**src/rtl/alu_pkg.sv**
```systemverilog
// Shared definitions for the sequenced ALU controller: opcodes, FSM state
// encoding and the bit-level packer that forms the {remainder, quotient} word.
package alu_pkg;

    // Opcodes (values 11..15 are illegal)
    localparam logic [3:0] OP_AND  = 4'd0;
    localparam logic [3:0] OP_NAND = 4'd1;
    localparam logic [3:0] OP_OR   = 4'd2;
    localparam logic [3:0] OP_NOR  = 4'd3;
    localparam logic [3:0] OP_XOR  = 4'd4;
    localparam logic [3:0] OP_XNOR = 4'd5;
    localparam logic [3:0] OP_NOT  = 4'd6;
    localparam logic [3:0] OP_ADD  = 4'd7;
    localparam logic [3:0] OP_SUB  = 4'd8;
    localparam logic [3:0] OP_MUL  = 4'd9;
    localparam logic [3:0] OP_DIV  = 4'd10;

    // Controller FSM states
    localparam logic [1:0] ST_IDLE = 2'd0;
    localparam logic [1:0] ST_MUL  = 2'd1;
    localparam logic [1:0] ST_DIV  = 2'd2;
    localparam logic [1:0] ST_DONE = 2'd3;

    // Widest operand the DIV packer supports (WIDTH must not exceed this)
    localparam int unsigned PACK_MAX_W = 32;

    // Bit idx of the packed DIV word {rem[w-1:0], quo[w-1:0]}. Done one bit at
    // a time so the caller can build an output of exactly 2*w bits without
    // carrying unused high bits around.
    function automatic logic div_pack_bit(
        input logic [PACK_MAX_W-1:0] rem,
        input logic [PACK_MAX_W-1:0] quo,
        input int unsigned           w,
        input int unsigned           idx
    );
        logic bit_v;
        if (idx < w) begin
            bit_v = quo[idx[4:0]];
        end else begin
            bit_v = rem[5'(idx - w)];
        end
        return bit_v;
    endfunction

endpackage

```
**src/rtl/alu_iter_unit.sv**
```systemverilog
// Multi-cycle datapath for MUL (right-shifting shift-add) and DIV (restoring,
// MSB first). Exactly WIDTH iterations after start; done marks the cycle whose
// step values (prod / quo / rem outputs) are the final answer.
module alu_iter_unit import alu_pkg::*; #(
    parameter int WIDTH = 4
) (
    input  logic                 clock,
    input  logic                 reset,
    input  logic                 start,
    input  logic                 start_div,
    input  logic [WIDTH-1:0]     a,
    input  logic [WIDTH-1:0]     b,
    output logic                 done,
    output logic [2*WIDTH-1:0]   prod,
    output logic [WIDTH-1:0]     quo,
    output logic [WIDTH-1:0]     rem
);

    localparam int CNT_W = $clog2(WIDTH + 1);
    localparam logic [CNT_W-1:0] CNT_LAST = CNT_W'(WIDTH - 1);

    // hi: MUL accumulator / DIV partial remainder
    // lo: MUL multiplier (shifts out, product low half shifts in) / DIV dividend -> quotient
    // opd: multiplicand or divisor
    logic                 busy_q, busy_d;
    logic                 div_q, div_d;
    logic [CNT_W-1:0]     cnt_q, cnt_d;
    logic [WIDTH-1:0]     hi_q, hi_d;
    logic [WIDTH-1:0]     lo_q, lo_d;
    logic [WIDTH-1:0]     opd_q, opd_d;

    logic [WIDTH:0]       mul_sum_s;
    logic [WIDTH-1:0]     mul_hi_s;
    logic [WIDTH-1:0]     mul_lo_s;
    logic [WIDTH:0]       div_shift_s;
    logic                 div_ge_s;
    logic [WIDTH-1:0]     div_rem_s;
    logic [WIDTH-1:0]     div_quo_s;
    logic                 done_s;

    // One iteration of each algorithm, evaluated from the current registers
    always_comb begin
        mul_sum_s   = {1'b0, hi_q} + (lo_q[0] ? {1'b0, opd_q} : {(WIDTH+1){1'b0}});
        mul_hi_s    = mul_sum_s[WIDTH:1];
        mul_lo_s    = {mul_sum_s[0], lo_q[WIDTH-1:1]};
        div_shift_s = {hi_q, lo_q[WIDTH-1]};
        div_ge_s    = (div_shift_s >= {1'b0, opd_q});
        // When the trial subtraction succeeds the difference is below the divisor,
        // so a WIDTH-bit subtraction is exact.
        div_rem_s   = div_ge_s ? (div_shift_s[WIDTH-1:0] - opd_q) : div_shift_s[WIDTH-1:0];
        div_quo_s   = {lo_q[WIDTH-2:0], div_ge_s};
        done_s      = busy_q && (cnt_q == CNT_LAST);
    end

    // Load on start, otherwise step and count while busy
    always_comb begin
        busy_d = busy_q;
        div_d  = div_q;
        cnt_d  = cnt_q;
        hi_d   = hi_q;
        lo_d   = lo_q;
        opd_d  = opd_q;
        if (start) begin
            busy_d = 1'b1;
            div_d  = start_div;
            cnt_d  = {CNT_W{1'b0}};
            hi_d   = {WIDTH{1'b0}};
            lo_d   = a;
            opd_d  = b;
        end else if (busy_q) begin
            hi_d = div_q ? div_rem_s : mul_hi_s;
            lo_d = div_q ? div_quo_s : mul_lo_s;
            if (done_s) begin
                busy_d = 1'b0;
                cnt_d  = {CNT_W{1'b0}};
            end else begin
                cnt_d = cnt_q + CNT_W'(1);
            end
        end else begin
            busy_d = 1'b0;
        end
    end

    // Datapath registers
    always_ff @(posedge clock or posedge reset) begin
        if (reset) begin
            busy_q <= 1'b0;
            div_q  <= 1'b0;
            cnt_q  <= {CNT_W{1'b0}};
            hi_q   <= {WIDTH{1'b0}};
            lo_q   <= {WIDTH{1'b0}};
            opd_q  <= {WIDTH{1'b0}};
        end else begin
            busy_q <= busy_d;
            div_q  <= div_d;
            cnt_q  <= cnt_d;
            hi_q   <= hi_d;
            lo_q   <= lo_d;
            opd_q  <= opd_d;
        end
    end

    assign done = done_s;
    assign prod = {mul_hi_s, mul_lo_s};
    assign quo  = div_quo_s;
    assign rem  = div_rem_s;

endmodule

```
**src/rtl/alu_seq_controller.sv**
```systemverilog
// Sequenced ALU: valid/ready op intake, single-cycle logic/add/sub, multi-cycle
// MUL/DIV via alu_iter_unit, result held in DONE until the consumer takes it.
module alu_seq_controller import alu_pkg::*; #(
    parameter int WIDTH = 4
) (
    input  logic                 clock,
    input  logic                 reset,
    input  logic                 in_valid,
    output logic                 in_ready,
    input  logic [3:0]           op,
    input  logic [WIDTH-1:0]     a,
    input  logic [WIDTH-1:0]     b,
    input  logic                 carry_in,
    output logic                 out_valid,
    input  logic                 out_ready,
    output logic [2*WIDTH-1:0]   result,
    output logic                 carry_out,
    output logic                 err
);

    logic [1:0]             state_q, state_d;
    logic                   ready_q, ready_d;
    logic                   valid_q, valid_d;
    logic [2*WIDTH-1:0]     result_q, result_d;
    logic                   carry_q, carry_d;
    logic                   err_q, err_d;

    logic                   accept_s;
    logic [WIDTH:0]         add_s;
    logic [WIDTH:0]         sub_s;
    logic [WIDTH-1:0]       alu_val_s;
    logic                   alu_co_s;
    logic                   iter_start_s;
    logic                   iter_done_s;
    logic [2*WIDTH-1:0]     iter_prod_s;
    logic [WIDTH-1:0]       iter_quo_s;
    logic [WIDTH-1:0]       iter_rem_s;
    logic [WIDTH-1:0]       div_rem_sel_s;
    logic [WIDTH-1:0]       div_quo_sel_s;
    logic [PACK_MAX_W-1:0]  div_rem_ext_s;
    logic [PACK_MAX_W-1:0]  div_quo_ext_s;
    logic [2*WIDTH-1:0]     div_packed_s;

    assign accept_s = in_valid && ready_q;
    // Bit WIDTH of sub_s is the borrow: set exactly when a < b + carry_in
    assign add_s    = {1'b0, a} + {1'b0, b} + {{WIDTH{1'b0}}, carry_in};
    assign sub_s    = {1'b0, a} - {1'b0, b} - {{WIDTH{1'b0}}, carry_in};

    // Single-cycle ops evaluated straight from the inputs at the accept edge
    always_comb begin
        alu_val_s = {WIDTH{1'b0}};
        alu_co_s  = 1'b0;
        case (op)
            OP_AND:  alu_val_s = a & b;
            OP_NAND: alu_val_s = ~(a & b);
            OP_OR:   alu_val_s = a | b;
            OP_NOR:  alu_val_s = ~(a | b);
            OP_XOR:  alu_val_s = a ^ b;
            OP_XNOR: alu_val_s = ~(a ^ b);
            OP_NOT:  alu_val_s = ~a;
            OP_ADD: begin
                alu_val_s = add_s[WIDTH-1:0];
                alu_co_s  = add_s[WIDTH];
            end
            OP_SUB: begin
                alu_val_s = sub_s[WIDTH-1:0];
                alu_co_s  = sub_s[WIDTH];
            end
            default: begin
                alu_val_s = {WIDTH{1'b0}};
                alu_co_s  = 1'b0;
            end
        endcase
    end

    // DIV result source: iteration output while dividing, divide-by-zero pattern otherwise
    always_comb begin
        if (state_q == ST_DIV) begin
            div_rem_sel_s = iter_rem_s;
            div_quo_sel_s = iter_quo_s;
        end else begin
            div_rem_sel_s = a;
            div_quo_sel_s = {WIDTH{1'b1}};
        end
        div_rem_ext_s = PACK_MAX_W'(div_rem_sel_s);
        div_quo_ext_s = PACK_MAX_W'(div_quo_sel_s);
    end

    // Pack {remainder, quotient} into the 2*WIDTH result word
    always_comb begin
        div_packed_s = {(2*WIDTH){1'b0}};
        for (int unsigned i = 0; i < 2*WIDTH; i++) begin
            div_packed_s[i] = div_pack_bit(div_rem_ext_s, div_quo_ext_s, WIDTH, i);
        end
    end

    // Controller FSM and result capture
    always_comb begin
        state_d      = state_q;
        result_d     = result_q;
        carry_d      = carry_q;
        err_d        = err_q;
        iter_start_s = 1'b0;
        case (state_q)
            ST_IDLE: begin
                if (accept_s) begin
                    if (op <= OP_SUB) begin
                        state_d  = ST_DONE;
                        result_d = {{WIDTH{1'b0}}, alu_val_s};
                        carry_d  = alu_co_s;
                        err_d    = 1'b0;
                    end else if (op == OP_MUL) begin
                        state_d      = ST_MUL;
                        iter_start_s = 1'b1;
                    end else if ((op == OP_DIV) && (b != {WIDTH{1'b0}})) begin
                        state_d      = ST_DIV;
                        iter_start_s = 1'b1;
                    end else if (op == OP_DIV) begin
                        state_d  = ST_DONE;
                        result_d = div_packed_s;
                        carry_d  = 1'b0;
                        err_d    = 1'b1;
                    end else begin
                        state_d  = ST_DONE;
                        result_d = {(2*WIDTH){1'b0}};
                        carry_d  = 1'b0;
                        err_d    = 1'b1;
                    end
                end else begin
                    state_d = ST_IDLE;
                end
            end
            ST_MUL: begin
                if (iter_done_s) begin
                    state_d  = ST_DONE;
                    result_d = iter_prod_s;
                    carry_d  = 1'b0;
                    err_d    = 1'b0;
                end else begin
                    state_d = ST_MUL;
                end
            end
            ST_DIV: begin
                if (iter_done_s) begin
                    state_d  = ST_DONE;
                    result_d = div_packed_s;
                    carry_d  = 1'b0;
                    err_d    = 1'b0;
                end else begin
                    state_d = ST_DIV;
                end
            end
            ST_DONE: begin
                if (out_ready) begin
                    state_d = ST_IDLE;
                end else begin
                    state_d = ST_DONE;
                end
            end
            default: begin
                state_d = ST_IDLE;
            end
        endcase
        ready_d = (state_d == ST_IDLE);
        valid_d = (state_d == ST_DONE);
    end

    // State and registered outputs; handshake flags are never high together
    always_ff @(posedge clock or posedge reset) begin
        if (reset) begin
            state_q  <= ST_IDLE;
            ready_q  <= 1'b0;
            valid_q  <= 1'b0;
            result_q <= {(2*WIDTH){1'b0}};
            carry_q  <= 1'b0;
            err_q    <= 1'b0;
        end else begin
            state_q  <= state_d;
            ready_q  <= ready_d;
            valid_q  <= valid_d;
            result_q <= result_d;
            carry_q  <= carry_d;
            err_q    <= err_d;
        end
    end

    alu_iter_unit #(.WIDTH(WIDTH)) u_iter (
        .clock     (clock),
        .reset     (reset),
        .start     (iter_start_s),
        .start_div (op == OP_DIV),
        .a         (a),
        .b         (b),
        .done      (iter_done_s),
        .prod      (iter_prod_s),
        .quo       (iter_quo_s),
        .rem       (iter_rem_s)
    );

    assign in_ready  = ready_q;
    assign out_valid = valid_q;
    assign result    = result_q;
    assign carry_out = carry_q;
    assign err       = err_q;

endmodule

```
**config.mk**
```make
export PLATFORM = asap7
export DESIGN_NAME = alu_seq_controller
export DESIGN_NICKNAME = d
export VERILOG_FILES = /design/src/rtl/alu_pkg.sv /design/src/rtl/alu_iter_unit.sv /design/src/rtl/alu_seq_controller.sv
export SDC_FILE = /design/constraint.sdc
export NUM_CORES = 1
export LEC_CHECK = 0
export ABC_AREA = 1
export CELL_PAD_IN_SITES_DETAIL_PLACEMENT = 2
export CELL_PAD_IN_SITES_GLOBAL_PLACEMENT = 2
export CORE_MARGIN = 1.5
export CORE_UTILIZATION = 45
export CORNER = BC
export DETAILED_ROUTE_END_ITERATION = 10
export DONT_BUFFER_PORTS = 1
export HOLD_SLACK_MARGIN = 12.0
export PLACE_DENSITY = 0.94
export SLEW_MARGIN = 20
export SYNTH_ARGS = -nofsm -noshare
export SYNTH_HDL_FRONTEND = slang
export SYNTH_SLANG_ARGS = --single-unit
```
**constraint.sdc**
```tcl
# times in ps, capacitances in fF
create_clock -name clock -period 616 [get_ports clock]
set_input_delay 30.8 -clock clock [delete_from_list [all_inputs] [get_ports clock]]
set_output_delay 30.8 -clock clock [all_outputs]
set_load 2 [all_outputs]
```
# Word level (Yosys, flattened, before mapping)
# Index checks and enable logic that the tools add are counted.
# W data, S select, Z words.
# op_classes
magnitude_cmp	2
add_sub_neg	7
n_mux	50
bitwise_logic	7
eq_ne	21
reduce_logical	13
# op_table
op	count
$mux W8	7
$mux W4	10
$pmux W4 S9	1
$pmux W8 S3	1
$mux W1	19
$eq A4 B3 Y1 const B	4
$not A4 Y4	4
$eq A4 B4 Y1 const B	3
$mux W2	5
$mux W3	3
$eq A4 B2 Y1 const B	2
$pmux W2 S4	1
$eq A2 B2 Y1 const B	3
$ne A2 B2 Y1 const B	3
$ne A3 B3 Y1 const B	2
$pmux W1 S2	3
$reduce_and A6 Y1	1
$add A4 B4 Y5	1
$add A4 B5 Y5	1
$add A5 B1 Y5	1
$ge A5 B4 Y1	1
$reduce_and A5 Y1	1
$sub A4 B4 Y5	1
$sub A5 B1 Y5	1
other kinds (17)	21
# totals
inputBits	17
elab_cells	112
reg_bits	31
output_inout_bits	12

# Longest topological paths before layout
# Gate-level depths: netlist of run 1.
# depth
word_depth	9
mapped_depth	11
mapped_depth_nobuf	11

# By module
# Synthesis of run 1 repeated with hierarchy kept, for this count alone.
# unflattened
cells_unflattened	387
hier_area_um2	46.000
# modules_own_cells
mod	area_each_um2	cells_each	seq_area_each_um2	instances
alu_seq_controller	26.696	234	5.307	1
alu_iter_unit	19.304	153	6.444	1

# Worst setup path before layout of run 1
# OpenSTA, ideal clock, no wires.
# synth_timing
path_type	register to register
from	register u_iter.lo_q[0]
to	register result_q[6], in the netlist result[6]
n_path_buf	0
path_slack_ps	377.9
synth_period_minus_slack_ps	238.1
t_required_ps	600.9
arrival_ps	223.0
stages_incl_launch_ff	10
path_cell_list	DFFASRHQNx1 -> INVx1 -> NAND2x1 -> FAx1 -> INVx1 -> FAx1 -> FAx1 -> OAI22x1 -> AOI21x1 -> AOI21x1
# synth_via
elab_chain_len	4
# synth_rtl
item	line	text
start, declared	alu_iter_unit.sv:29	logic [WIDTH-1:0] lo_q, lo_d;
start signal, assigned	alu_iter_unit.sv:91	lo_q <= {WIDTH{1'b0}};
start signal, assigned	alu_iter_unit.sv:98	lo_q <= lo_d;
$mux W4	alu_iter_unit.sv:43	mul_sum_s = {1'b0, hi_q} + (lo_q[0] ? {1'b0, opd_q} : {(WIDTH+1){1'b0}});
$add A4 B5 Y5	alu_iter_unit.sv:43	
$mux W8	alu_seq_controller.sv:134	if (iter_done_s) begin
$pmux W8 S3	alu_seq_controller.sv:104	case (state_q)
end signal, assigned	alu_seq_controller.sv:174	result_q <= {(2*WIDTH){1'b0}};
end signal, assigned	alu_seq_controller.sv:181	result_q <= result_d;
end, declared	alu_seq_controller.sv:24	logic [2*WIDTH-1:0] result_q, result_d;
# Every way passes these cells. The select of a mux whose other input is x is not followed.
# A chain may end at the register's enable or synchronous reset.

# Worst setup path in the final report of run 1
# Same ends and word-level chain as after synthesis.

==> results.txt, run 1 <==
----------------------------------------------------
[Status]
  Outcome ... finished, final reports clean

[Detailed routing]
  Number of nets with antenna violations after routing ... 0
  Length of routed M3 wiring ... 523 µm
  Number of iterations in the first detailed-routing pass ... 3
  Total wirelength of the detailed-routed design ... 991 µm
  Via count ... 3038
  Routed wl M4 ... 53 µm
  M2 layer wirelength in the final routing ... 390 µm
  Final routed wire length divided by cell count ... 2.12 µm
  Initial DRC Count ... 53
  DRC errors left ... 0
  Average vias per placed instance ... 6.49
  Top routing layer in use ... M5

[Floorplan]
  Overall die width ... 12.7 µm
  Starting density of the core ... 46.5%
  I/O Pins ... 29
  Std-Cell Core Area ... 91.9 µm²
  Die span in y ... 12.7 µm
  DIE AREA ... 162 µm²
  Number of standard-cell rows in the floorplan ... 35

[Yosys]
  Post-Synthesis Cell Area ... 42.7 µm²
  Sequential area share after synthesis ... 27.5%
  Simple-gate portion of the synthesized area ... 33.7%
  Xor and xnor fraction of the mapped netlist area ... 2.25%
  Share of synthesized cell area in full adder, half adder and majority cells ... 4.30%
  Largest family of logic cells by synthesized area ... simple AND/OR/NAND/NOR gates
  Synthesized area per cell ... 0.121 µm²
  Ys Warns ... 1
  Share of the synthesized area in compound gates (AO/OA/AOI/OAI) ... 22.9%
  Number of cells produced by synthesis ... 353
  Distinct cell type count of the synthesized netlist ... 34
  Count of state elements after synthesis ... 31

[Hold path]
  Number of cells on the worst hold path ... 4
  Critical hold path startpoint ... a[0]
  Worst min-delay path category ... in2reg
  Worst Hold Path EP ... result[0]$_DFFE_PP0P_

[Placed design]
  Hpwl dp ... 797 µm
  GP Congestion ... 0.534
  Quantity of I/O buffers inserted on ports ... 0

[Power]
  Total chip power ... 0.550 mW
  Design internal power ... 0.289 mW
  Power share of the sequential group ... 28.8%
  Worst VDD drop ... 0.00352 V
  Clock Power Share ... 10.6%
  Net Sw Frac ... 47.5%
  Static Leakage ... 25.1 nW
  Pwr per Cell Area ... 11700 mW/mm²
  Share of power burned in combinational logic ... 60.6%
  Switching power total ... 0.261 mW

[CTS]
  Worst skew pair latency ... 39 ps
  Setup repair bufs after CTS ... 0
  CTS Root Cell ... BUFx2
  CTS tree ... done
  Clock-pin transition on the worst setup and hold timing paths ... 23 ps
  Hold buffers post-CTS ... 16
  Clock sink count ... 31
  H-tree lvl count ... 2
  Maximum buffer depth of the clock tree ... 2
  CTS resizes ... 0
  Total clock buffers created by CTS ... 5

[STA]
  Max-Slew Margin vs Limit ... 38.0%
  F_max ... 3890 MHz
  Tightest Pin Transition ... 198 ps
  Final setup violation count ... 0
  Max-slew violation total from the final report ... 0
  Final worst-path cycle share ... 41.7%
  Post-Route Setup TNS ... 0 ps
  Unrepaired setup endpoints after global routing ... false
  Final min period ... 257 ps
  Maximum clock skew at final layout ... 3.55 ps
  Final hold violation count ... 0

[Global routing]
  Via count of the first global-routing pass ... 3040
  Largest net degree at the start of global routing ... 32
  Global-route usage over all layers ... 7.50%
  GRT overflow ... 0
  First-pass GRT wire length ... 1570 µm

[Critical path]
  Critical setup path kind ... reg2reg
  Worst-path maximum fanout ... 5
  Reg-to-reg slack, setup ... 359 ps
  Category of the worst setup path capture point ... register
  Number of cells on the worst reg-to-reg path ... 9
  Reg2Reg Launch Point ... u_iter.lo_q[0]$_DFFE_PP0P_
  Startpoint Class ... register
  Data arrival time of the critical path ... 283 ps
  Required time worst endpoint ... 642 ps
  End of the worst register-to-register path ... result[6]$_DFFE_PP0P_
  Startpoint of the worst setup timing path ... u_iter.lo_q[0]$_DFFE_PP0P_

[Layout]
  Total Nets Final ... 423
  Antenna fix cells ... 0
  Synth-to-layout area growth ... 10.4%
  Ratio of cells with drive above 1 in the final layout ... 20.6%

[Run]
  Max-cap viol count ... 0

----------------------------------------------------
## worst max-delay path by stage
stage	slack [ps]	endpoint
global route	349	result[6]$_DFFE_PP0P_
finish	359	result[6]$_DFFE_PP0P_
CTS	358	result[6]$_DFFE_PP0P_
global placement	369	result[6]$_DFFE_PP0P_
detailed placement	360	result[6]$_DFFE_PP0P_
floorplan	378	result[6]$_DFFE_PP0P_
## routing by layer
| layer | GRT usage, % | vias up |
|---|---|---|
| M1 | - | 1154 |
| M5 | 1.52 | 0 |
| M7 | 0 | - |
| M3 | 16.5 | 105 |
| M2 | 16.5 | 1757 |
| M6 | 0 | 0 |
| M4 | 1.67 | 22 |
## cell type report
cell class | count | area [µm²]
fill | 657 | 44.7
timing repair buffer | 17 | 1.24
sequential | 31 | 11.8
inverter | 65 | 2.96
clock inverter | 1 | 0.0729
multi-input combinational | 246 | 27.0
tap | 70 | 2.04
clock buffer | 7 | 0.773
tie | 31 | 1.36
## metrics by stage
stage | std cells | hold WS [ps] | cell area, µm² | worst slack, ps | util [%]
after floorplan | 383 | 33.7 | 44.0 | 378 | -
after global placement | 443 | 34.7 | 45.1 | 369 | 49.1
after detailed placement | 443 | 34.9 | 45.1 | 360 | 49.1
after CTS | 467 | 12.1 | 47.1 | 358 | 51.3
after global routing | 468 | 12.1 | 47.2 | 349 | 51.3
final | 468 | 12.8 | 47.2 | 359 | 51.3
## cell families after synthesis
kind of cell | count (synthesis)
AND/OR/NAND/NOR | 144
other | 1
adder cells (fa/ha/maj) | 9
XOR/XNOR | 6
AO/OA/AOI/OAI | 87
flip-flops | 31
buffers and inverters | 75
## power by group through the flow
stage | clock [mW] | combinational (mW) | sequential (mW)
floorplan | 0 | 0.307 | 0.152
global placement | 0 | 0.320 | 0.159
detailed placement | 0 | 0.326 | 0.161
CTS | 0.0585 | 0.335 | 0.159
global route | 0.0610 | 0.349 | 0.161
finish | 0.0581 | 0.333 | 0.158
## critical path, stage by stage (launching register included)
cell and delay, ps:
DFFASRHQNx1 59, INVx1 22, NAND2x1 12, FAx1 19, INVx1 12, FAx1 22, FAx1 59, OAI22x1 20
AOI21x1 10, AOI21x1 9
## cell usage in the layout (no fill, tap or decap)
master,n
OA22x2,1
OA21x2,11
AOI21x1,17
AO22x1,3
XNOR2x2,3
FAx1,9
BUFx8,1
NAND2x1,51
AO21x1,21
BUFx2,22
OAI22x1,4
OR4x2,2
AND3x2,1
DFFASRHQNx1,31
AOI211x1,2
AO221x1,2
BUFx12,1
OAI21x1,25
NOR3x1,4
INVx3,2
OR2x2,3
AND2x2,15
INVx1,58
AND3x4,1
XOR2x2,3
NOR2x2,8
NAND3x1,11
NOR2x1,37
AND3x1,10
TIEHIx1,31
INVx2,6
AND2x4,1
AO22x2,1
## flip-flops by register name, summed over array words and instances (netlist names)
signal / flops
u_iter.opd_q: 4
u_iter.lo_q: 4
u_iter.busy_q: 1
carry_out: 1
result: 8
err: 1
u_iter.div_q: 1
in_ready: 1
u_iter.cnt_q: 3
state_q: 2
u_iter.hi_q: 4
out_valid: 1
## synthesized netlist by cell type, drive strengths merged
library cell / instances / area (µm²)
DFFASRHQN: 31 / 11.8
AO21: 21 / 1.84
NAND2: 51 / 4.46
OA21: 11 / 1.12
OA22: 1 / 0.146
FA: 9 / 1.84
NAND3: 11 / 1.76
OR4: 2 / 0.233
TIEHI: 1 / 0.0437
NOR2: 45 / 4.40
NOR3: 4 / 0.642
AOI211: 2 / 0.350
AO22: 4 / 0.539
AO221: 2 / 0.292
INV: 65 / 2.96
OAI21: 25 / 2.92
OAI22: 4 / 0.583
BUF: 10 / 1.01
AND3: 12 / 1.18
OR2: 3 / 0.262
AND2: 16 / 1.46
XOR2: 3 / 0.481
AOI21: 17 / 1.98
XNOR2: 3 / 0.481
No activity file was read; power rests on OpenSTA's default activity.
==> run 2, diff against run 1 <==
--- a/config.mk
+++ b/config.mk
@@ -9,12 +9,12 @@
 export CELL_PAD_IN_SITES_DETAIL_PLACEMENT = 2
 export CELL_PAD_IN_SITES_GLOBAL_PLACEMENT = 2
 export CORE_MARGIN = 1.5
-export CORE_UTILIZATION = 45
+export CORE_UTILIZATION = 37
 export CORNER = BC
 export DETAILED_ROUTE_END_ITERATION = 10
 export DONT_BUFFER_PORTS = 1
 export HOLD_SLACK_MARGIN = 12.0
-export PLACE_DENSITY = 0.94
+export PLACE_DENSITY = 0.84
 export SLEW_MARGIN = 20
 export SYNTH_ARGS = -nofsm -noshare
 export SYNTH_HDL_FRONTEND = slang
==> constraint.sdc (replaced) <==
# times in ps, capacitances in fF
create_clock -name clock -period 210 [get_ports clock]
set_input_delay 10.5 -clock clock [delete_from_list [all_inputs] [get_ports clock]]
set_output_delay 10.5 -clock clock [all_outputs]
set_load 2 [all_outputs]
==> run 2 against run 1 <==
Against the previous run:
- largest cell class unchanged
- critical path type unchanged
- non-clock buffer count up 57
- the flow now finishes with violations (setup timing)
- sequential power grew to 2.7 times the previous value
- critical path depth increased by 1
==> results.txt, run 2 (same netlist as run 1, synthesis figures left out) <==
----------------------------------------------------
[Status]
  Outcome ... finished, violations left
  Violations in the final reports ... setup timing

[Detailed routing]
  Number of nets with antenna violations after routing ... 0
  Length of routed M3 wiring ... 627 µm
  Via count ... 3362
  Total wirelength of the detailed-routed design ... 1170 µm
  Number of iterations in the first detailed-routing pass ... 2
  Initial DRC Count ... 41
  Average vias per placed instance ... 6.31
  Routed wl M4 ... 70 µm
  M2 layer wirelength in the final routing ... 452 µm
  DRC errors left ... 0
  Final routed wire length divided by cell count ... 2.20 µm

[STA]
  Hold Slack ... 12.3 ps
  Post-Route Setup TNS ... -174 ps
  Final hold violation count ... 0
  Maximum clock skew at final layout ... 2.49 ps
  Max-Slew Margin vs Limit ... 77.0%
  Max-slew violation total from the final report ... 0
  F_max ... 4230 MHz
  Final min period ... 236 ps
  Setup slack after layout ... -26.2 ps
  Unrepaired setup endpoints after global routing ... true
  Tightest Pin Transition ... 73.6 ps
  Final setup violation count ... 10
  Final worst-path cycle share ... 112%

[Power]
  Net Sw Frac ... 45.1%
  Total chip power ... 1.87 mW
  Static Leakage ... 29.7 nW
  Power share of the sequential group ... 23.0%
  Pwr per Cell Area ... 35600 mW/mm²
  Switching power total ... 0.843 mW
  Design internal power ... 1.02 mW
  Clock Power Share ... 10.6%
  Worst VDD drop ... 0.0129 V
  Share of power burned in combinational logic ... 66.4%

[Placed design]
  Place WS ... -24.2 ps
  Post-DP Area ... 47.8 µm²
  Hpwl dp ... 880 µm
  Quantity of I/O buffers inserted on ports ... 0
  GP Congestion ... 0.539

[Layout]
  Layout Cell Area excl Fill ... 52.5 µm²
  Max FFs per register ... 8
  Fill cell instance count of the final layout ... 783
  Most frequent standard cell in the layout excluding fill and tap cells ... INVx1
  Ratio of cells with drive above 1 in the final layout ... 32.1%
  Total Nets Final ... 480
  Commonest cells after routing, fill and taps aside ... INVx1 (55), NAND2x1 (50), BUFx2 (43)
  Antenna fix cells ... 0
  Synth-to-layout area growth ... 22.9%

[Global routing]
  Via count of the first global-routing pass ... 3441
  GRT overflow ... 0
  First-pass GRT wire length ... 1860 µm
  Global-route usage over all layers ... 7.61%
  Largest net degree at the start of global routing ... 18

[Floorplan]
  Number of standard-cell rows in the floorplan ... 39
  DIE AREA ... 189 µm²
  Die span in y ... 13.7 µm
  Overall die width ... 13.7 µm
  I/O Pins ... 29
  Std-Cell Core Area ... 113 µm²
  Starting density of the core ... 38.0%

[Critical path]
  Data arrival time of the critical path ... 264 ps
  Startpoint Class ... register
  Worst-path maximum fanout ... 3
  Most frequent cell on the critical path ... FAx1
  Category of the worst setup path capture point ... register
  Number of buffer and inverter instances along the worst setup path ... 2
  Critical setup path kind ... reg2reg
  Cell with the largest stage delay on the worst path ... DFFASRHQNx1
  Delay contributed by the slowest stage of the critical path ... 52 ps
  Top Family by Delay on Critical Path ... adder cells
  Critical path, cell by cell ... NOR2x1, NAND2x1, FAx1, INVx1, FAx1, FAx1, BUFx3, OAI22x1, AOI21x1, AOI21x1
  Required time worst endpoint ... 238 ps

[CTS]
  Maximum buffer depth of the clock tree ... 2
  Clock-pin transition on the worst setup and hold timing paths ... 16 ps
  Clock sink count ... 31
  H-tree lvl count ... 2
  Total clock buffers created by CTS ... 5
  Worst skew pair latency ... 42 ps
  CTS Root Cell ... BUFx4
  CTS tree ... done

[Run]
  Max-cap viol count ... 0

[Hold path]
  Worst min-delay path category ... in2reg

----------------------------------------------------
==> run 2: cell types whose count changed in the layout (fill, tap and decap cells not counted), moves of 3 or more <==
cell,change
BUFx3,+28
BUFx2,+21
BUFx4,+5
BUFx6f,+3
INVx1,-3
INVx2,+3
==> run 2: final cells by class <==
cell class | count | area [µm²] | area share, %
tie cells | 31 | 1.36 | 2.58
multi-input cells | 246 | 27.1 | 51.6
clock inverters | 1 | 0.0729 | 0.139
well taps | 78 | 2.27 | 4.33
flip-flops and latches | 31 | 11.8 | 22.4
inverters | 65 | 3.00 | 5.72
repair buffers | 74 | 6.02 | 11.5
clock buffers | 7 | 0.919 | 1.75
==> run 2: through the flow <==
| stage | util [%] | std cells |
|---|---|---|
| finish | 46.6 | 533 |
| global route | 46.6 | 533 |
| detailed placement | 42.4 | 476 |
| global placement | 42.4 | 476 |
| floorplan | - | 383 |
| CTS | 46.5 | 531 |
==> run 2: path summary, 6_finish.rpt <==
check                                                    to                        start  slack [ps]  depth (start not counted)
worst max register to register        result[6]$_DFFE_PP0P_   u_iter.lo_q[0]$_DFFE_PP0P_         -26                         10
max in group asynchronous          u_iter.div_q$_DFFE_PP0P_                        reset         177                          5
worst min register to register  u_iter.cnt_q[2]$_DFFE_PP0P_  u_iter.cnt_q[2]$_DFFE_PP0P_          50                          2
worst max-delay path                  result[6]$_DFFE_PP0P_   u_iter.lo_q[0]$_DFFE_PP0P_         -26                         10
worst min-delay path                  result[5]$_DFFE_PP0P_                         a[1]          12                          4
min in group asynchronous       u_iter.cnt_q[2]$_DFFE_PP0P_                        reset          15                          5
==> run 2: layer usage <==
metal  global-route usage, %  part of all wire [%]  vias up
M7                         0                     0        -
M6                         0                     0        0
M5                      1.12                   1.7        0
M4                      1.69                   6.0       21
M3                      17.1                    54      128
M2                      16.6                    39     1946
M1                         -                     -     1267
==> run 2: worst register-to-register path, stage by stage (launching register included) <==
cell	delay (ps)
DFFASRHQNx1	52
NOR2x1	16
NAND2x1	12
FAx1	17
INVx1	12
FAx1	23
FAx1	39
BUFx3	20
OAI22x1	12
AOI21x1	11
AOI21x1	9
==> run 2: what timing repair did <==
item / in CTS / in global routing
pin swaps: 7 / 4
setup endpoints to repair: 10 / 14
hold buffers: 43 / 0
setup buffers: 4 / 2
hold endpoints to repair: 38 / 0
gates resized for setup: 4 / 0
==> run 2: power groups by stage <==
stage               clock (mW)  combinational, mW  sequential [mW]
floorplan                    0              0.907            0.446
finish                   0.198               1.24            0.430
detailed placement           0               1.14            0.434
global route             0.207               1.29            0.436
global placement             0               1.11            0.431
CTS                      0.201               1.23            0.430
==> run 3, diff against run 2 <==
==> constraint.sdc (replaced) <==
# times in ps, capacitances in fF
create_clock -name clock -period 210 [get_ports clock]
set_input_delay 21 -clock clock [delete_from_list [all_inputs] [get_ports clock]]
set_output_delay 21 -clock clock [all_outputs]
set_load 2 [all_outputs]
==> run 3 against run 2 <==
Against the previous run:
- the flow still finishes with violations (setup timing)
- largest cell class unchanged
- via count decreased by 3.0%
- first-iteration DRC count shrank 4.9%
- die area unchanged
- combinational power barely moved
- core utilization fell by 0.91 points
- global-route usage fell by 0.23 points
- hold slack worse by 0.19 ps
- highest routed layer unchanged
==> results.txt, run 3 (same netlist as run 1, synthesis figures left out) <==
----------------------------------------------------
[Layout]
  Multi-input gate area ... 27.1 µm²
  Most frequent standard cell in the layout excluding fill and tap cells ... INVx1
  Non-filler instance count after layout ... 519
  Fill cell instance count of the final layout ... 767
  Total Nets Final ... 466
  Commonest cells after routing, fill and taps aside ... INVx1 (55), NAND2x1 (50), NOR2x1 (36)
  Layout Cell Area excl Fill ... 51.5 µm²
  Final core area utilization ... 45.7%
  Max FFs per register ... 8
  Antenna fix cells ... 0
  Synth-to-layout area growth ... 20.5%
  Register cell area after layout ... 11.8 µm²
  Ratio of cells with drive above 1 in the final layout ... 29.9%

[STA]
  Tightest Pin Transition ... 73.5 ps
  Max-Slew Margin vs Limit ... 77.0%
  Setup slack after layout ... -28.6 ps
  Max-slew violation total from the final report ... 0
  Final worst-path cycle share ... 114%
  F_max ... 4190 MHz
  Unrepaired setup endpoints after global routing ... true
  Final setup violation count ... 10
  Maximum clock skew at final layout ... 2.56 ps
  Final hold violation count ... 0
  Final min period ... 239 ps

[Power]
  Net Sw Frac ... 45.1%
  Power share of the sequential group ... 23.2%
  Share of power burned in combinational logic ... 66.1%
  Worst VDD drop ... 0.0129 V
  Switching power total ... 0.836 mW
  Static Leakage ... 29.0 nW
  Clock Power Share ... 10.7%
  Design internal power ... 1.02 mW
  Pwr per Cell Area ... 36000 mW/mm²

[CTS]
  Clock-pin transition on the worst setup and hold timing paths ... 17 ps
  Clock sink count ... 31
  CTS tree ... done
  Worst skew pair latency ... 42 ps
  CTS Root Cell ... BUFx4
  Total clock buffers created by CTS ... 5
  Maximum buffer depth of the clock tree ... 2
  H-tree lvl count ... 2

[Critical path]
  Number of cells on the worst reg-to-reg path ... 10
  Reg-to-reg slack, setup ... -29 ps
  Reg2Reg Launch Point ... u_iter.lo_q[0]$_DFFE_PP0P_
  Critical setup path kind ... reg2reg
  Data arrival time of the critical path ... 267 ps
  End of the worst register-to-register path ... result[6]$_DFFE_PP0P_
  Required time worst endpoint ... 238 ps
  Startpoint of the worst setup timing path ... u_iter.lo_q[0]$_DFFE_PP0P_
  Category of the worst setup path capture point ... register
  Worst-path maximum fanout ... 3
  Startpoint Class ... register
  End point of the critical path ... result[6]$_DFFE_PP0P_

[Status]
  Violations in the final reports ... setup timing
  Outcome ... finished, violations left

[Placed design]
  Quantity of I/O buffers inserted on ports ... 0
  Post-DP Area ... 47.8 µm²
  Cells after DPL ... 476
  Hpwl dp ... 880 µm
  GP Congestion ... 0.539

[Detailed routing]
  Via count ... 3260
  Final routed wire length divided by cell count ... 2.21 µm
  Initial DRC Count ... 39
  Average vias per placed instance ... 6.28
  Number of nets with antenna violations after routing ... 0
  DRC errors left ... 0
  Number of iterations in the first detailed-routing pass ... 4
  Total wirelength of the detailed-routed design ... 1150 µm

[Floorplan]
  Overall die width ... 13.7 µm
  I/O Pins ... 29
  Number of standard-cell rows in the floorplan ... 39
  Die span in y ... 13.7 µm
  DIE AREA ... 189 µm²
  Starting density of the core ... 38.0%
  Std-Cell Core Area ... 113 µm²

[Global routing]
  Largest net degree at the start of global routing ... 18
  Global-route usage over all layers ... 7.39%
  First-pass GRT wire length ... 1800 µm
  Via count of the first global-routing pass ... 3325
  GRT overflow ... 0

[Run]
  Max-cap viol count ... 0

[Hold path]
  Worst min-delay path category ... in2reg

----------------------------------------------------
-- run 3: cell count changes in the layout (fill, tap and decap cells not counted), sizes merged --
cell	previous run	this run
BUF	81	67
-- run 3: power by group through the flow --
stage	Sequential (mW)	Combinational (mW)	Clock, mW
2_1_floorplan	0.446	0.907	0
5_1_grt	0.435	1.28	0.206
4_1_cts	0.430	1.21	0.201
3_3_place_gp	0.431	1.11	0
3_5_place_dp	0.434	1.14	0
6_report	0.430	1.22	0.199
-- run 3: area by class of cell --
| cell class | instances | share of cell area (%) |
|---|---|---|
| Clock buffer | 7 | 1.78 |
| Tap cell | 78 | 4.42 |
| Multi-Input combinational cell | 246 | 52.7 |
| Sequential cell | 31 | 22.8 |
| Inverter | 65 | 5.83 |
| Tie cell | 31 | 2.63 |
| Clock inverter | 1 | 0.142 |
| Timing Repair Buffer | 60 | 9.71 |
-- run 3: metal layers --
metal / global-route usage (%) / up-vias / wire, µm
M1: - / 1240 / -
M2: 16.2 / 1868 / 453
M3: 16.3 / 128 / 603
M4: 1.71 / 24 / 62
M5: 1.29 / 0 / 26
M6: 0 / 0 / 0
M7: 0 / - / 0
-- run 3: worst min-delay path by stage --
stage               cells past startpoint  slack (ps)                     endpoint  start
finish                                  3          12  u_iter.opd_q[3]$_DFFE_PP0P_   b[3]
global route                            3          12     u_iter.div_q$_DFFE_PP0P_  op[0]
CTS                                     3          12  u_iter.opd_q[3]$_DFFE_PP0P_   b[3]
detailed placement                      1          25  u_iter.opd_q[2]$_DFFE_PP0P_   b[2]
global placement                        1          25  u_iter.opd_q[2]$_DFFE_PP0P_   b[2]
floorplan                               1          24  u_iter.opd_q[0]$_DFFE_PP0P_   b[0]
-- run 3: metrics by stage --
stage          setup TNS, ps  worst slack, ps  hold WS (ps)  power, mW
2_1_floorplan          -84.5            -25.7          23.9       1.35
6_report                -172            -28.6          12.1       1.85
5_1_grt                 -222            -36.2          12.5       1.92
4_1_cts                 -128            -22.8          12.0       1.84
3_5_place_dp            -169            -24.2          25.2       1.57
3_3_place_gp           -86.3            -14.4          25.2       1.54
-- run 3: worst max-delay path, stage by stage, from the launching register on --
cell,delay [ps]
DFFASRHQNx1,52
NOR2x1,16
NAND2x1,11
FAx1,17
INVx1,12
FAx1,23
FAx1,40
BUFx3,20
OAI22x1,12
AOI21x1,11
AOI21x1,9
-- run 3: timing repair --
item | 4_1_cts | 5_1_grt
hold buffers | 29 | 0
setup buffers | 4 | 2
pin swaps | 7 | 5
gates resized for setup | 4 | 0
hold endpoints to repair | 35 | 0
cloned | 0 | 0
setup endpoints to repair | 10 | 14
